<file path="config.mk">
export PLATFORM = ihp-sg13g2
export DESIGN_NAME = out_act_drain
export DESIGN_NICKNAME = d
export VERILOG_FILES = /design/src/rtl/out_act_drain.sv
export SDC_FILE = /design/constraint.sdc
export NUM_CORES = 1
export LEC_CHECK = 0
export ABC_AREA = 1
export BUFFER_PORTS_ARGS = -buffer_cell sg13g2_buf_2
export CAP_MARGIN = 10
export CORE_MARGIN = 20
export CORE_UTILIZATION = 35
export CTS_CLUSTER_DIAMETER = 30
export DETAILED_ROUTE_END_ITERATION = 16
export PLACE_DENSITY = 0.52
export SYNTH_ARGS = -nofsm -noshare
export SYNTH_HDL_FRONTEND = slang
export SYNTH_SLANG_ARGS = --single-unit
</file>
<file path="constraint.sdc">
create_clock -name clk -period 1.18 [get_ports clk]
set_input_delay 0 -clock clk [delete_from_list [all_inputs] [get_ports clk]]
set_output_delay 0 -clock clk [all_outputs]
set_load 0.02 [all_outputs]
</file>
<file path="src/rtl/out_act_drain.sv">
// Output activation drain: walks the PE activation register file in address order,
// converts each accumulator value to output width and streams it over valid/ready.
module out_act_drain #(
  parameter int ACT_WIDTH  = 24,
  parameter int OUT_WIDTH  = 16,
  parameter int ADDR_WIDTH = 6,
  parameter int NUM_ACT    = 64
) (
  input  logic                        clk,
  input  logic                        rst,
  input  logic [5:0]                  PE_IDX,
  input  logic                        start,
  input  logic [ADDR_WIDTH:0]         act_num,
  input  logic [3:0]                  shift,
  input  logic                        relu_en,
  output logic                        rd_en,
  output logic [ADDR_WIDTH-1:0]       rd_addr,
  input  logic signed [ACT_WIDTH-1:0] rd_data,
  input  logic                        wr_en_mon,
  output logic                        out_valid,
  input  logic                        out_ready,
  output logic signed [OUT_WIDTH-1:0] out_data,
  output logic [ADDR_WIDTH-1:0]       out_addr,
  output logic                        out_last,
  output logic                        busy,
  output logic                        done
);

  localparam logic [ADDR_WIDTH:0] MAX_NUM = (ADDR_WIDTH+1)'(NUM_ACT);
  localparam logic signed [ACT_WIDTH-1:0] SAT_HI =
    $signed({{(ACT_WIDTH-OUT_WIDTH+1){1'b0}}, {(OUT_WIDTH-1){1'b1}}});
  localparam logic signed [ACT_WIDTH-1:0] SAT_LO =
    $signed({{(ACT_WIDTH-OUT_WIDTH+1){1'b1}}, {(OUT_WIDTH-1){1'b0}}});

  typedef enum logic [1:0] {IDLE, DRAIN, FINISH} state_t;

  function automatic logic signed [OUT_WIDTH-1:0] saturate(
    input logic signed [ACT_WIDTH-1:0] t);
    if (t > SAT_HI)      return {1'b0, {(OUT_WIDTH-1){1'b1}}};
    else if (t < SAT_LO) return {1'b1, {(OUT_WIDTH-1){1'b0}}};
    else                 return t[OUT_WIDTH-1:0];
  endfunction

  function automatic logic signed [OUT_WIDTH-1:0] convert(
    input logic signed [ACT_WIDTH-1:0] x,
    input logic [3:0]                  sh,
    input logic                        relu);
    logic signed [ACT_WIDTH-1:0] t;
    t = x >>> sh;
    if (relu && (t < 0)) t = '0;
    return saturate(t);
  endfunction

  state_t                      state_q, state_d;
  logic [ADDR_WIDTH:0]         act_num_q, act_num_d;
  logic [ADDR_WIDTH:0]         rd_ptr_q, rd_ptr_d;
  logic [3:0]                  shift_q, shift_d;
  logic                        relu_q, relu_d;
  logic                        inflight_q;
  logic [ADDR_WIDTH-1:0]       inflight_addr_q;
  logic [1:0]                  count_q, count_d;
  logic                        head_q, head_d, tail_q, tail_d;

  logic signed [OUT_WIDTH-1:0] fifo_data_q [2];
  logic [ADDR_WIDTH-1:0]       fifo_addr_q [2];
  logic                        fifo_last_q [2];

  logic                        pop, push;
  logic [2:0]                  occ;
  logic signed [OUT_WIDTH-1:0] conv_p1;
  logic                        last_p1;

  assign pop       = out_valid & out_ready;
  assign push      = inflight_q;
  assign out_valid = (count_q != 2'd0);
  // Payload is forced to zero when nothing is valid so idle/reset outputs read as 0.
  assign out_data  = out_valid ? fifo_data_q[head_q] : '0;
  assign out_addr  = out_valid ? fifo_addr_q[head_q] : '0;
  assign out_last  = out_valid ? fifo_last_q[head_q] : 1'b0;
  assign busy      = (state_q != IDLE);
  assign done      = (state_q == FINISH);
  assign rd_addr   = rd_ptr_q[ADDR_WIDTH-1:0];

  // Occupancy counts the read still in the register file pipe, so the FIFO never overflows.
  assign occ   = {1'b0, count_q} + {2'b00, inflight_q};
  assign rd_en = (state_q == DRAIN) && (rd_ptr_q < act_num_q) &&
                 ((occ - {2'b00, pop}) < 3'd2);

  // Stage p1: read data returns and is converted before entering the FIFO
  assign conv_p1 = convert(rd_data, shift_q, relu_q);
  assign last_p1 = ({1'b0, inflight_addr_q} == (act_num_q - 1'b1));

  always_comb begin
    state_d   = state_q;
    act_num_d = act_num_q;
    shift_d   = shift_q;
    relu_d    = relu_q;
    rd_ptr_d  = rd_ptr_q;
    head_d    = head_q;
    tail_d    = tail_q;
    count_d   = count_q;
    case (state_q)
      IDLE: if (start) begin
        act_num_d = (act_num > MAX_NUM) ? MAX_NUM : act_num;
        shift_d   = shift;
        relu_d    = relu_en;
        rd_ptr_d  = '0;
        state_d   = (act_num == '0) ? FINISH : DRAIN;
      end
      DRAIN:   if (pop && out_last) state_d = FINISH;
      FINISH:  state_d = IDLE;
      default: state_d = IDLE;
    endcase
    if (rd_en) rd_ptr_d = rd_ptr_q + 1'b1;
    if (push)  tail_d   = ~tail_q;
    if (pop)   head_d   = ~head_q;
    case ({push, pop})
      2'b10:   count_d = count_q + 2'd1;
      2'b01:   count_d = count_q - 2'd1;
      default: count_d = count_q;
    endcase
  end

  always_ff @(posedge clk or posedge rst) begin
    if (rst) begin
      state_q    <= IDLE;
      act_num_q  <= '0;
      shift_q    <= '0;
      relu_q     <= 1'b0;
      rd_ptr_q   <= '0;
      inflight_q <= 1'b0;
      count_q    <= '0;
      head_q     <= 1'b0;
      tail_q     <= 1'b0;
    end else begin
      state_q    <= state_d;
      act_num_q  <= act_num_d;
      shift_q    <= shift_d;
      relu_q     <= relu_d;
      rd_ptr_q   <= rd_ptr_d;
      inflight_q <= rd_en;
      count_q    <= count_d;
      head_q     <= head_d;
      tail_q     <= tail_d;
    end
  end

  // Stage p0 -> p1 address tracking and FIFO storage (datapath, not reset)
  always_ff @(posedge clk) begin
    if (rd_en) inflight_addr_q <= rd_addr;
    if (push) begin
      fifo_data_q[tail_q] <= conv_p1;
      fifo_addr_q[tail_q] <= inflight_addr_q;
      fifo_last_q[tail_q] <= last_p1;
    end
  end

`ifndef SYNTHESIS
  always @(posedge clk) begin
    if (!rst && wr_en_mon && busy)
      $display("[WARNING]: PE[%0d] drain/write hazard @ %0t", PE_IDX, $time);
  end
`endif

endmodule

</file>
Word-level counts from Yosys, hierarchy flattened
Memories as Yosys holds them, arrays and structs flattened.
Cells that the tools add are included.
Cells by class
  add/subtract/negate cells: 6
  $lt $le $gt $ge: 6
  eq/ne operators: 7
  shift-type cells: 1
  mux-type cells: 17
  bitwise gates (word level): 3
  reductions and logical operators: 14
Operators with widths (count)
  16-bit 2-to-1 mux: 3
  7-bit 2-to-1 mux: 4
  24-bit by 16-bit greater-than comparator with 1-bit output, second input constant: 1
  24-bit by 1-bit less-than comparator with 1-bit output, second input constant: 1
  24-bit by 16-bit less-than comparator with 1-bit output, second input constant: 1
  24-bit 2-to-1 mux: 1
  24-bit by 4-bit >>> shifter with 24-bit output: 1
  2-bit nonzero test: 5
  2-bit one-hot mux with 2 select lines: 2
  7-bit by 1-bit adder with 7-bit output, second input constant: 1
  6-bit by 7-bit == test with 1-bit output: 1
  7-bit greater-than comparator, second input constant: 1
  7-bit logical NOT: 1
  7-bit less-than comparator: 1
  7-bit by 1-bit subtractor with 7-bit output, second input constant: 1
  2-bit 2-to-1 mux: 3
  6-bit 2-to-1 mux: 1
  2-bit AND reduction: 3
  2-bit by 1-bit == test with 1-bit output, second input constant: 2
  2-bit == test, second input constant: 2
  1-bit logical AND: 4
  2-bit by 1-bit adder with 3-bit output: 1
  3-bit by 2-bit less-than comparator with 1-bit output, second input constant: 1
  1-bit 2-to-1 mux: 3
  8 further kinds: 9
Storage, ports and cells
  flip-flop bits (word level): 32
  memory bits (writable): 46
  input bits: 47
  output and inout port bits: 33
  logic and storage cells: 67
  memories: 3
Memory list
  fifo_data_q: depth 2, bits a word 16, read ports 1, clocked after Yosys merged registers in 0, write ports 1, RTL line 64  | logic signed [OUT_WIDTH-1:0] fifo_data_q [2];
  fifo_addr_q: depth 2, bits a word 6, read ports 1, clocked after Yosys merged registers in 0, write ports 1, RTL line 65  | logic [ADDR_WIDTH-1:0] fifo_addr_q [2];
  fifo_last_q: depth 2, bits a word 1, read ports 1, clocked after Yosys merged registers in 0, write ports 1, RTL line 66  | logic fifo_last_q [2];

Depth between registers and ports, before layout
Gate-level depths: netlist of the first run.
  depth in word-level cells: 7
  gate-level depth with buffers: 18
  depth with buffers taken out: 15

Worst setup path after synthesis of the first run
OpenSTA, ideal clock, no wires.
  kind: reg2reg
  start: register shift_q[0]
  end: memory fifo_data_q[1][11]
  arrival: 1185 ps
  path slack: -123 ps
  cell stages (with the launch flop): 19
  path buffers: 3
  path through: dfrbpq_1 -> buf_16 -> inv_8 -> buf_16 -> nand2_2 -> nand3_1 -> nand2_2 -> nand2_1 -> nand2_2 -> nand2_1 -> nor2b_2 -> nand2_1 -> nand2_2 -> nand2_2 -> nand2_2 -> buf_8 -> nand2_2 -> nand2_2 -> nand2_2
Between the ends
  cells in the longest elaborated chain, start to end: 7
  elaborated cells on any way between the ends: 8
Ends and longest elaborated chain
  start, declared: RTL line 57  | logic [3:0] shift_q, shift_d;
  start signal, assigned: RTL line 138  | shift_q <= shift_d;
  24-bit by 4-bit >>> shifter with 24-bit output (*): RTL line 49  | t = x >>> sh;
  24-bit by 1-bit less-than comparator with 1-bit output: RTL line 50  | if (relu && (t < 0)) t = '0;
  1-bit logical AND: RTL line 50
  24-bit 2-to-1 mux (*): RTL line 50
  24-bit by 16-bit less-than comparator with 1-bit output: RTL line 40  | else if (t < SAT_LO) return {1'b1, {(OUT_WIDTH-1){1'b0}}};
  16-bit 2-to-1 mux: RTL line 40
  16-bit 2-to-1 mux (*): RTL line 39  | if (t > SAT_HI) return {1'b0, {(OUT_WIDTH-1){1'b1}}};
  end, declared: RTL line 64
Every way passes the cells marked *; elsewhere a longest branch is shown, timed or not.

Worst setup path in the final report of the first run
  start: register shift_q[0]
  end: memory fifo_data_q[0][0]
Same word-level chain as after synthesis.

==> impl_metrics.json, run 1 <==
{
  "syn_area_per_cell_um2": 13.3,
  "drv_fanout": 1,
  "clkPwrFrac_pct": 17.8,
  "drt-wirelength-per-cell_um": 20.7,
  "taps": 0,
  "gp_congestion": 0.525,
  "wl_metal4_um": 294,
  "r2r_end": "fifo_data_q[0][0]$_DFFE_PP_",
  "nets": 1007,
  "crit_arrival_ns": 1.59,
  "ir_worst_vdd_mv": 41.5,
  "drive_gt1_share_pct": 27.9,
  "power_frac_seq_pct": 33.0,
  "outcome": "complete, but fails checks",
  "synth_area_um2": 9380,
  "fin_crit_sh_pct": 119,
  "reg2reg_slack_ns": -0.23,
  "finalHoldViolCount": 0,
  "reg2reg_depth": 15,
  "layout_min_cycle_time_ns": 1.41,
  "synthCells": 704,
  "cts_tree": "done",
  "power_leakage_nw": 896,
  "synthTopCellsByArea": "dfrbpq_1 (41%), nand2_1 (12%), nand2_2 (9.1%)",
  "fin_cells": 973,
  "synth_top_area_share_pct": 40.7,
  "setup_violations": 33,
  "die_h_um": 204,
  "power.density_nw_per_um2": 1350,
  "grt_pass1_vias": 5333,
  "antennaDiodeCount": 0,
  "ctsLongestPathBuffers": 2,
  "routed_wl_um": 20100,
  "start_util_pct": 36.2,
  "critPathKind": "reg -> reg",
  "grt_max_degree": 17,
  "worstPathRequired_ns": 1.36,
  "whs_path_depth": 5,
  "max_freq_ghz": 0.709,
  "grt_pass1_wl_um": 32100,
  "crit_fanout": 8,
  "placedCellCount": 903,
  "p_int_w": 0.0112,
  "portBuffers": 72,
  "metal3WireLength_um": 9700,
  "htree_num_levels": 4,
  "synth_seq_area_share_pct": 40.7,
  "relSlewSlack_pct": 86.9,
  "grt_overflow": 0,
  "die_w_um": 204,
  "hold_class": "in -> reg",
  "grt.total_usage_pct": 6.55,
  "final_util_pct": 49.3,
  "yosysWarnings": 1,
  "synth.most_common_cell": "nand2_1",
  "fillers": 1601,
  "whs_endpoint": "head_q$_DFFE_PP0P_",
  "die-area_um2": 41500,
  "rows": 42,
  "combPwrFrac_pct": 49.2,
  "yosysUniqueCellTypes": 34,
  "swShare_pct": 35.0,
  "antenna_found_initial": 0,
  "synth_area_leader_cell": "dfrbpq_1",
  "numCtsBuffers": 17,
  "wl_metal2_um": 10100,
  "core_um2": 25900,
  "drc": 0,
  "synth_common_cells": "nand2_1 (161), o21ai_1 (84), dfrbpq_1 (78), nand2_2 (78), a21oi_1 (63)",
  "fin_ws_ns": -0.230,
  "drt_iter0_drc": 144,
  "start_kind": "flop",
  "tightest_slew_ns": 0.328,
  "cts.sinks": 78,
  "hp-start": "out_ready",
  "rsz0062_at_grt": "yes",
  "synth_flop_cell": "dfrbpq_1",
  "pin_count": 80,
  "ant_nets": 0,
  "cts.clk_slew.worst_paths_ns": 0.03,
  "violations": "fanout limit, setup timing",
  "endpoint_kind": "flop",
  "firstDrtPassIters": 4,
  "clock_latency_ns": 0.30,
  "power.switching_w": 0.00604,
  "root_buffer": "buf_8",
  "areaGrowthSynthToFinish_pct": 36.3,
  "maxCapViolations": 0,
  "dp_hpwl_um": 15900,
  "finalMaxSlewViolations": 0,
  "tns_ns": -6.59,
  "vias_per_cell": 5.20,
  "reg2reg_from": "shift_q[0]$_DFFE_PP0P_",
  "routed-via-count": 5058,
  "fin_area_um2": 12800,
  "ys_ff_latch": 78,
  "fin_skew_ns": 0.0126,
  "dpl_cell_area_um2": 11000
}
==> how the worst max path moves through the flow <==
stage | start | endpoint | depth (start not counted)
final | shift_q[0]$_DFFE_PP0P_ | fifo_data_q[0][0]$_DFFE_PP_ | 15
after global routing | shift_q[0]$_DFFE_PP0P_ | fifo_data_q[0][14]$_DFFE_PP_ | 15
after CTS | shift_q[0]$_DFFE_PP0P_ | fifo_data_q[0][14]$_DFFE_PP_ | 15
after detailed placement | shift_q[0]$_DFFE_PP0P_ | fifo_data_q[0][5]$_DFFE_PP_ | 12
after global placement | shift_q[0]$_DFFE_PP0P_ | fifo_data_q[0][5]$_DFFE_PP_ | 12
after floorplan | shift_q[0]$_DFFE_PP0P_ | fifo_data_q[1][2]$_DFFE_PP_ | 16
==> logic make-up after synthesis <==
| kind of cell | synth area share, % |
|---|---|
| compound gates | 14.8 |
| xor+xnor | 1.70 |
| buf+inv | 9.03 |
| flops | 40.7 |
| mux | 2.71 |
| other cells | 0.0774 |
| simple gates | 31.0 |
==> state kept, by name, summed over array words and instances (netlist names) <==
signal,count
head_q,1
act_num_q,7
tail_q,1
shift_q,4
inflight_addr_q,6
inflight_q,1
state_q,2
fifo_last_q,2
count_q,2
fifo_data_q,32
relu_q,1
rd_ptr_q,7
fifo_addr_q,12
==> cell usage in the layout, fill, tap and decap left out, drive strengths merged <==
cell type      n
a21oi         63
a22oi          5
and2           3
and3           1
buf          248
dfrbpq        78
dlygate4sd3   14
inv           65
mux2          14
nand2        239
nand2b        14
nand3         29
nand4          6
nor2          39
nor2b          2
nor3           2
nor4           2
o21ai         84
or2            1
or4            1
tiehi         52
xnor2          9
xor2           2
==> per-stage QoR <==
stage               hold slack [ns]  setup WS [ns]  total power, W
detailed placement            0.170         -0.261          0.0130
finish                       0.0312         -0.230          0.0173
global placement              0.168         -0.223          0.0128
floorplan                    0.0994         -0.104          0.0105
global route                 0.0454         -0.353          0.0185
CTS                          0.0111         -0.230          0.0168
==> layout make-up <==
cell class	count	area (um2)	share of cell area, %
multi-input cells	516	4870	38.1
repair buffers	232	2460	19.2
tie cells	52	377	2.95
clock inverters	2	10.9	0.0852
clock buffers	30	844	6.60
inverters	63	390	3.05
flip-flops and latches	78	3830	30.0
==> power by group through the flow <==
stage / Clock, W / Combinational [W] / Sequential (W)
after floorplan: 0 / 0.00503 / 0.00551
after global placement: 0 / 0.00716 / 0.00569
after detailed placement: 0 / 0.00723 / 0.00572
after CTS: 0.00313 / 0.00797 / 0.00571
after global routing: 0.00324 / 0.00941 / 0.00580
final: 0.00308 / 0.00849 / 0.00570
==> timing repair <==
item / 4_1_cts / 5_1_grt
setup buffers: 31 / 8
endpoints found under the setup margin: 61 / 68
pin swaps: 21 / 26
hold buffers: 14 / 0
gates resized for setup: 48 / 46
hold endpoints to repair: 14 / 0
==> layer usage <==
| layer | track usage [%] | share of wire, % | vias to the layer above |
|---|---|---|---|
| Metal2 | 14.9 | 50 | 2201 |
| Metal5 | 0 | 0 | - |
| Metal4 | 0 | 1.5 | 0 |
| Metal3 | 11.7 | 48 | 57 |
| Metal1 | - | - | 2800 |
==> critical path: stages, from the launching register on <==
cell,delay [ns]
dfrbpq_2,0.23
inv_8,0.05
buf_8,0.07
nand2_2,0.05
nand3_1,0.05
nand2_2,0.06
o21ai_1,0.18
nand2b_2,0.08
nor3_2,0.08
nand2_2,0.06
nand2_2,0.06
buf_8,0.10
nand2_2,0.06
nand2_2,0.06
nand2_2,0.05
nand2_1,0.04
No activity file was read; power rests on OpenSTA's default activity.
==> run 2: changes to the inputs <==
--- a/config.mk
+++ b/config.mk
@@ -12,7 +12,7 @@
 export CORE_UTILIZATION = 35
 export CTS_CLUSTER_DIAMETER = 30
 export DETAILED_ROUTE_END_ITERATION = 16
-export PLACE_DENSITY = 0.52
+export PLACE_DENSITY_LB_ADDON = 0.12
 export SYNTH_ARGS = -nofsm -noshare
 export SYNTH_HDL_FRONTEND = slang
 export SYNTH_SLANG_ARGS = --single-unit
==> run 2 against run 1 <==
Against the previous run: the run still ends with fanout limit, setup timing unresolved; largest power group unchanged; count of clock-buffer cells in the layout stayed put; sequential share of layout area is 0.17 points higher; hold slack better by 0.049 ns.
==> impl_metrics.json, run 2 (same netlist as run 1, synthesis figures left out) <==
{
  "power_leakage_nw": 901,
  "hold_class": "in -> async",
  "power.switching_w": 0.00592,
  "grt_overflow": 0,
  "die_h_um": 204,
  "clock_latency_ns": 0.30,
  "largest_register_ffs": 32,
  "relSlewSlack_pct": 86.7,
  "gp_congestion": 0.525,
  "drt-wirelength-per-cell_um": 20.0,
  "ctsLongestPathBuffers": 2,
  "taps": 0,
  "cts.sinks": 78,
  "areaGrowthSynthToFinish_pct": 35.6,
  "firstDrtPassIters": 4,
  "violations": "fanout limit, setup timing",
  "root_buffer": "buf_8",
  "mostFrequentLayoutCells": "nand2_1 (137), buf_1 (119), nand2_2 (102)",
  "ant_nets": 0,
  "layout_min_cycle_time_ns": 1.41,
  "drt_iter0_drc": 169,
  "p_int_w": 0.0111,
  "worstPathRequired_ns": 1.37,
  "crit_fanout": 8,
  "critPathKind": "reg -> reg",
  "htree_num_levels": 4,
  "clkPwrFrac_pct": 17.9,
  "finalMaxSlewViolations": 0,
  "regMostFlops": "fifo_data_q",
  "reg2reg_depth": 15,
  "die_w_um": 204,
  "grt_max_degree": 17,
  "core_um2": 25900,
  "cts_tree": "done",
  "tightest_slew_ns": 0.334,
  "p_total_w": 0.0170,
  "final_common_cell": "nand2_1",
  "rows": 42,
  "combPwrFrac_pct": 48.8,
  "grt_pass1_wl_um": 31200,
  "antennaDiodeCount": 0,
  "max_freq_ghz": 0.707,
  "die-area_um2": 41500,
  "nets": 1014,
  "drv_fanout": 1,
  "fin_ws_ns": -0.234,
  "regArea_um2": 3840,
  "outcome": "complete, but fails checks",
  "numCtsBuffers": 17,
  "start_kind": "flop",
  "start_util_pct": 36.2,
  "crit_arrival_ns": 1.60,
  "grt_pass1_vias": 5357,
  "fillers": 1601,
  "drive_gt1_share_pct": 28.0,
  "vias_per_cell": 5.07,
  "multi_input_area_um2": 4850,
  "routed_wl_um": 19600,
  "portBuffers": 72,
  "pin_count": 80,
  "reg_top3": "fifo_data_q (32), fifo_addr_q (12)",
  "grt.total_usage_pct": 6.35,
  "endpoint_kind": "flop",
  "timing.hold.ws_ns": 0.0800,
  "drc": 0,
  "antenna_found_initial": 0,
  "fin_skew_ns": 0.0116,
  "power_frac_seq_pct": 33.3,
  "finalHoldViolCount": 0,
  "setup_violations": 37,
  "rsz0062_at_grt": "yes",
  "reg2reg_slack_ns": -0.23,
  "cts.clk_slew.worst_paths_ns": 0.03,
  "fin_crit_sh_pct": 120,
  "routed-via-count": 4965,
  "ir_worst_vdd_mv": 70.1,
  "dp_hpwl_um": 15600,
  "power.density_nw_per_um2": 1340,
  "maxCapViolations": 0,
  "swShare_pct": 34.7
}
## run 2: changes by cell type in the layout (fill, tap and decap cells not counted), moves of 4 or more
| cell | delta |
|---|---|
| nand2_1 | +4 |
| buf_8 | -8 |
| buf_2 | +11 |
| nor2_1 | -4 |
| nand2_2 | -4 |
| nor2_2 | +4 |
## run 2: metrics by stage
step / cells / util, % / area [um2] / setup TNS [ns] / setup WS, ns
after CTS: 970 / 47.6 / 12300 / -7.46 / -0.255
after detailed placement: 911 / 42.5 / 11000 / -7.37 / -0.278
after global placement: 911 / 42.5 / 11000 / -6.62 / -0.230
final: 980 / 49.1 / 12700 / -6.73 / -0.234
after global routing: 980 / 49.1 / 12700 / -10.47 / -0.324
after floorplan: 755 / - / 9750 / -2.51 / -0.104
## run 2: worst paths after layout
| check | start | end |
|---|---|---|
| worst max register to register | shift_q[0]$_DFFE_PP0P_ | fifo_data_q[1][7]$_DFFE_PP_ |
| worst max-delay path | shift_q[0]$_DFFE_PP0P_ | fifo_data_q[1][7]$_DFFE_PP_ |
| worst min register to register | inflight_addr_q[3]$_DFFE_PP_ | inflight_addr_q[3]$_DFFE_PP_ |
| min in group clk | rd_data[23] | fifo_data_q[1][15]$_DFFE_PP_ |
| worst min-delay path | rst | count_q[1]$_DFFE_PP0P_ |
| max in group asynchronous | rst | act_num_q[1]$_DFFE_PP0P_ |
## run 2: cell type report
type,count,share of cell area (%)
flip-flops and latches,78,30.2
clock inverters,2,0.0856
repair buffers,239,18.9
clock buffers,30,6.63
tie cells,52,2.97
inverters,63,3.08
multi-input cells,516,38.2
## run 2: power groups by stage
stage | logic, W | clock network [W] | registers (W)
after floorplan | 0.00503 | 0 | 0.00551
after global routing | 0.00929 | 0.00323 | 0.00577
after detailed placement | 0.00724 | 0 | 0.00568
after global placement | 0.00720 | 0 | 0.00565
after CTS | 0.00767 | 0.00311 | 0.00566
final | 0.00832 | 0.00305 | 0.00567
## run 2: metal layers
metal	wire, um	global-route usage, %	part of all wire [%]	vias up
Metal5	0	0	0	-
Metal1	-	-	-	2807
Metal2	9910	14.2	50	2117
Metal4	154	0	0.78	0
Metal3	9580	11.4	49	41
## run 2: worst max-delay path, stage by stage, from the launching register on
cell and delay [ns]:
dfrbpq_2 0.24, inv_8 0.05, buf_1 0.07, nand2_2 0.05, nand3_1 0.05, nand2_2 0.06, o21ai_1 0.15, nand2_2 0.08
nor3_2 0.11, nand2_2 0.06, nand2_2 0.08, buf_8 0.11, nand2_2 0.05, nand2_2 0.06, nand2_2 0.05, nand2_2 0.03
## run 2: repair_timing
item,CTS,global route
endpoints found under the setup margin,63,62
resized for setup,31,61
hold buffers,14,0
setup buffers,13,15
pin swaps,8,19
hold endpoints to repair,15,0
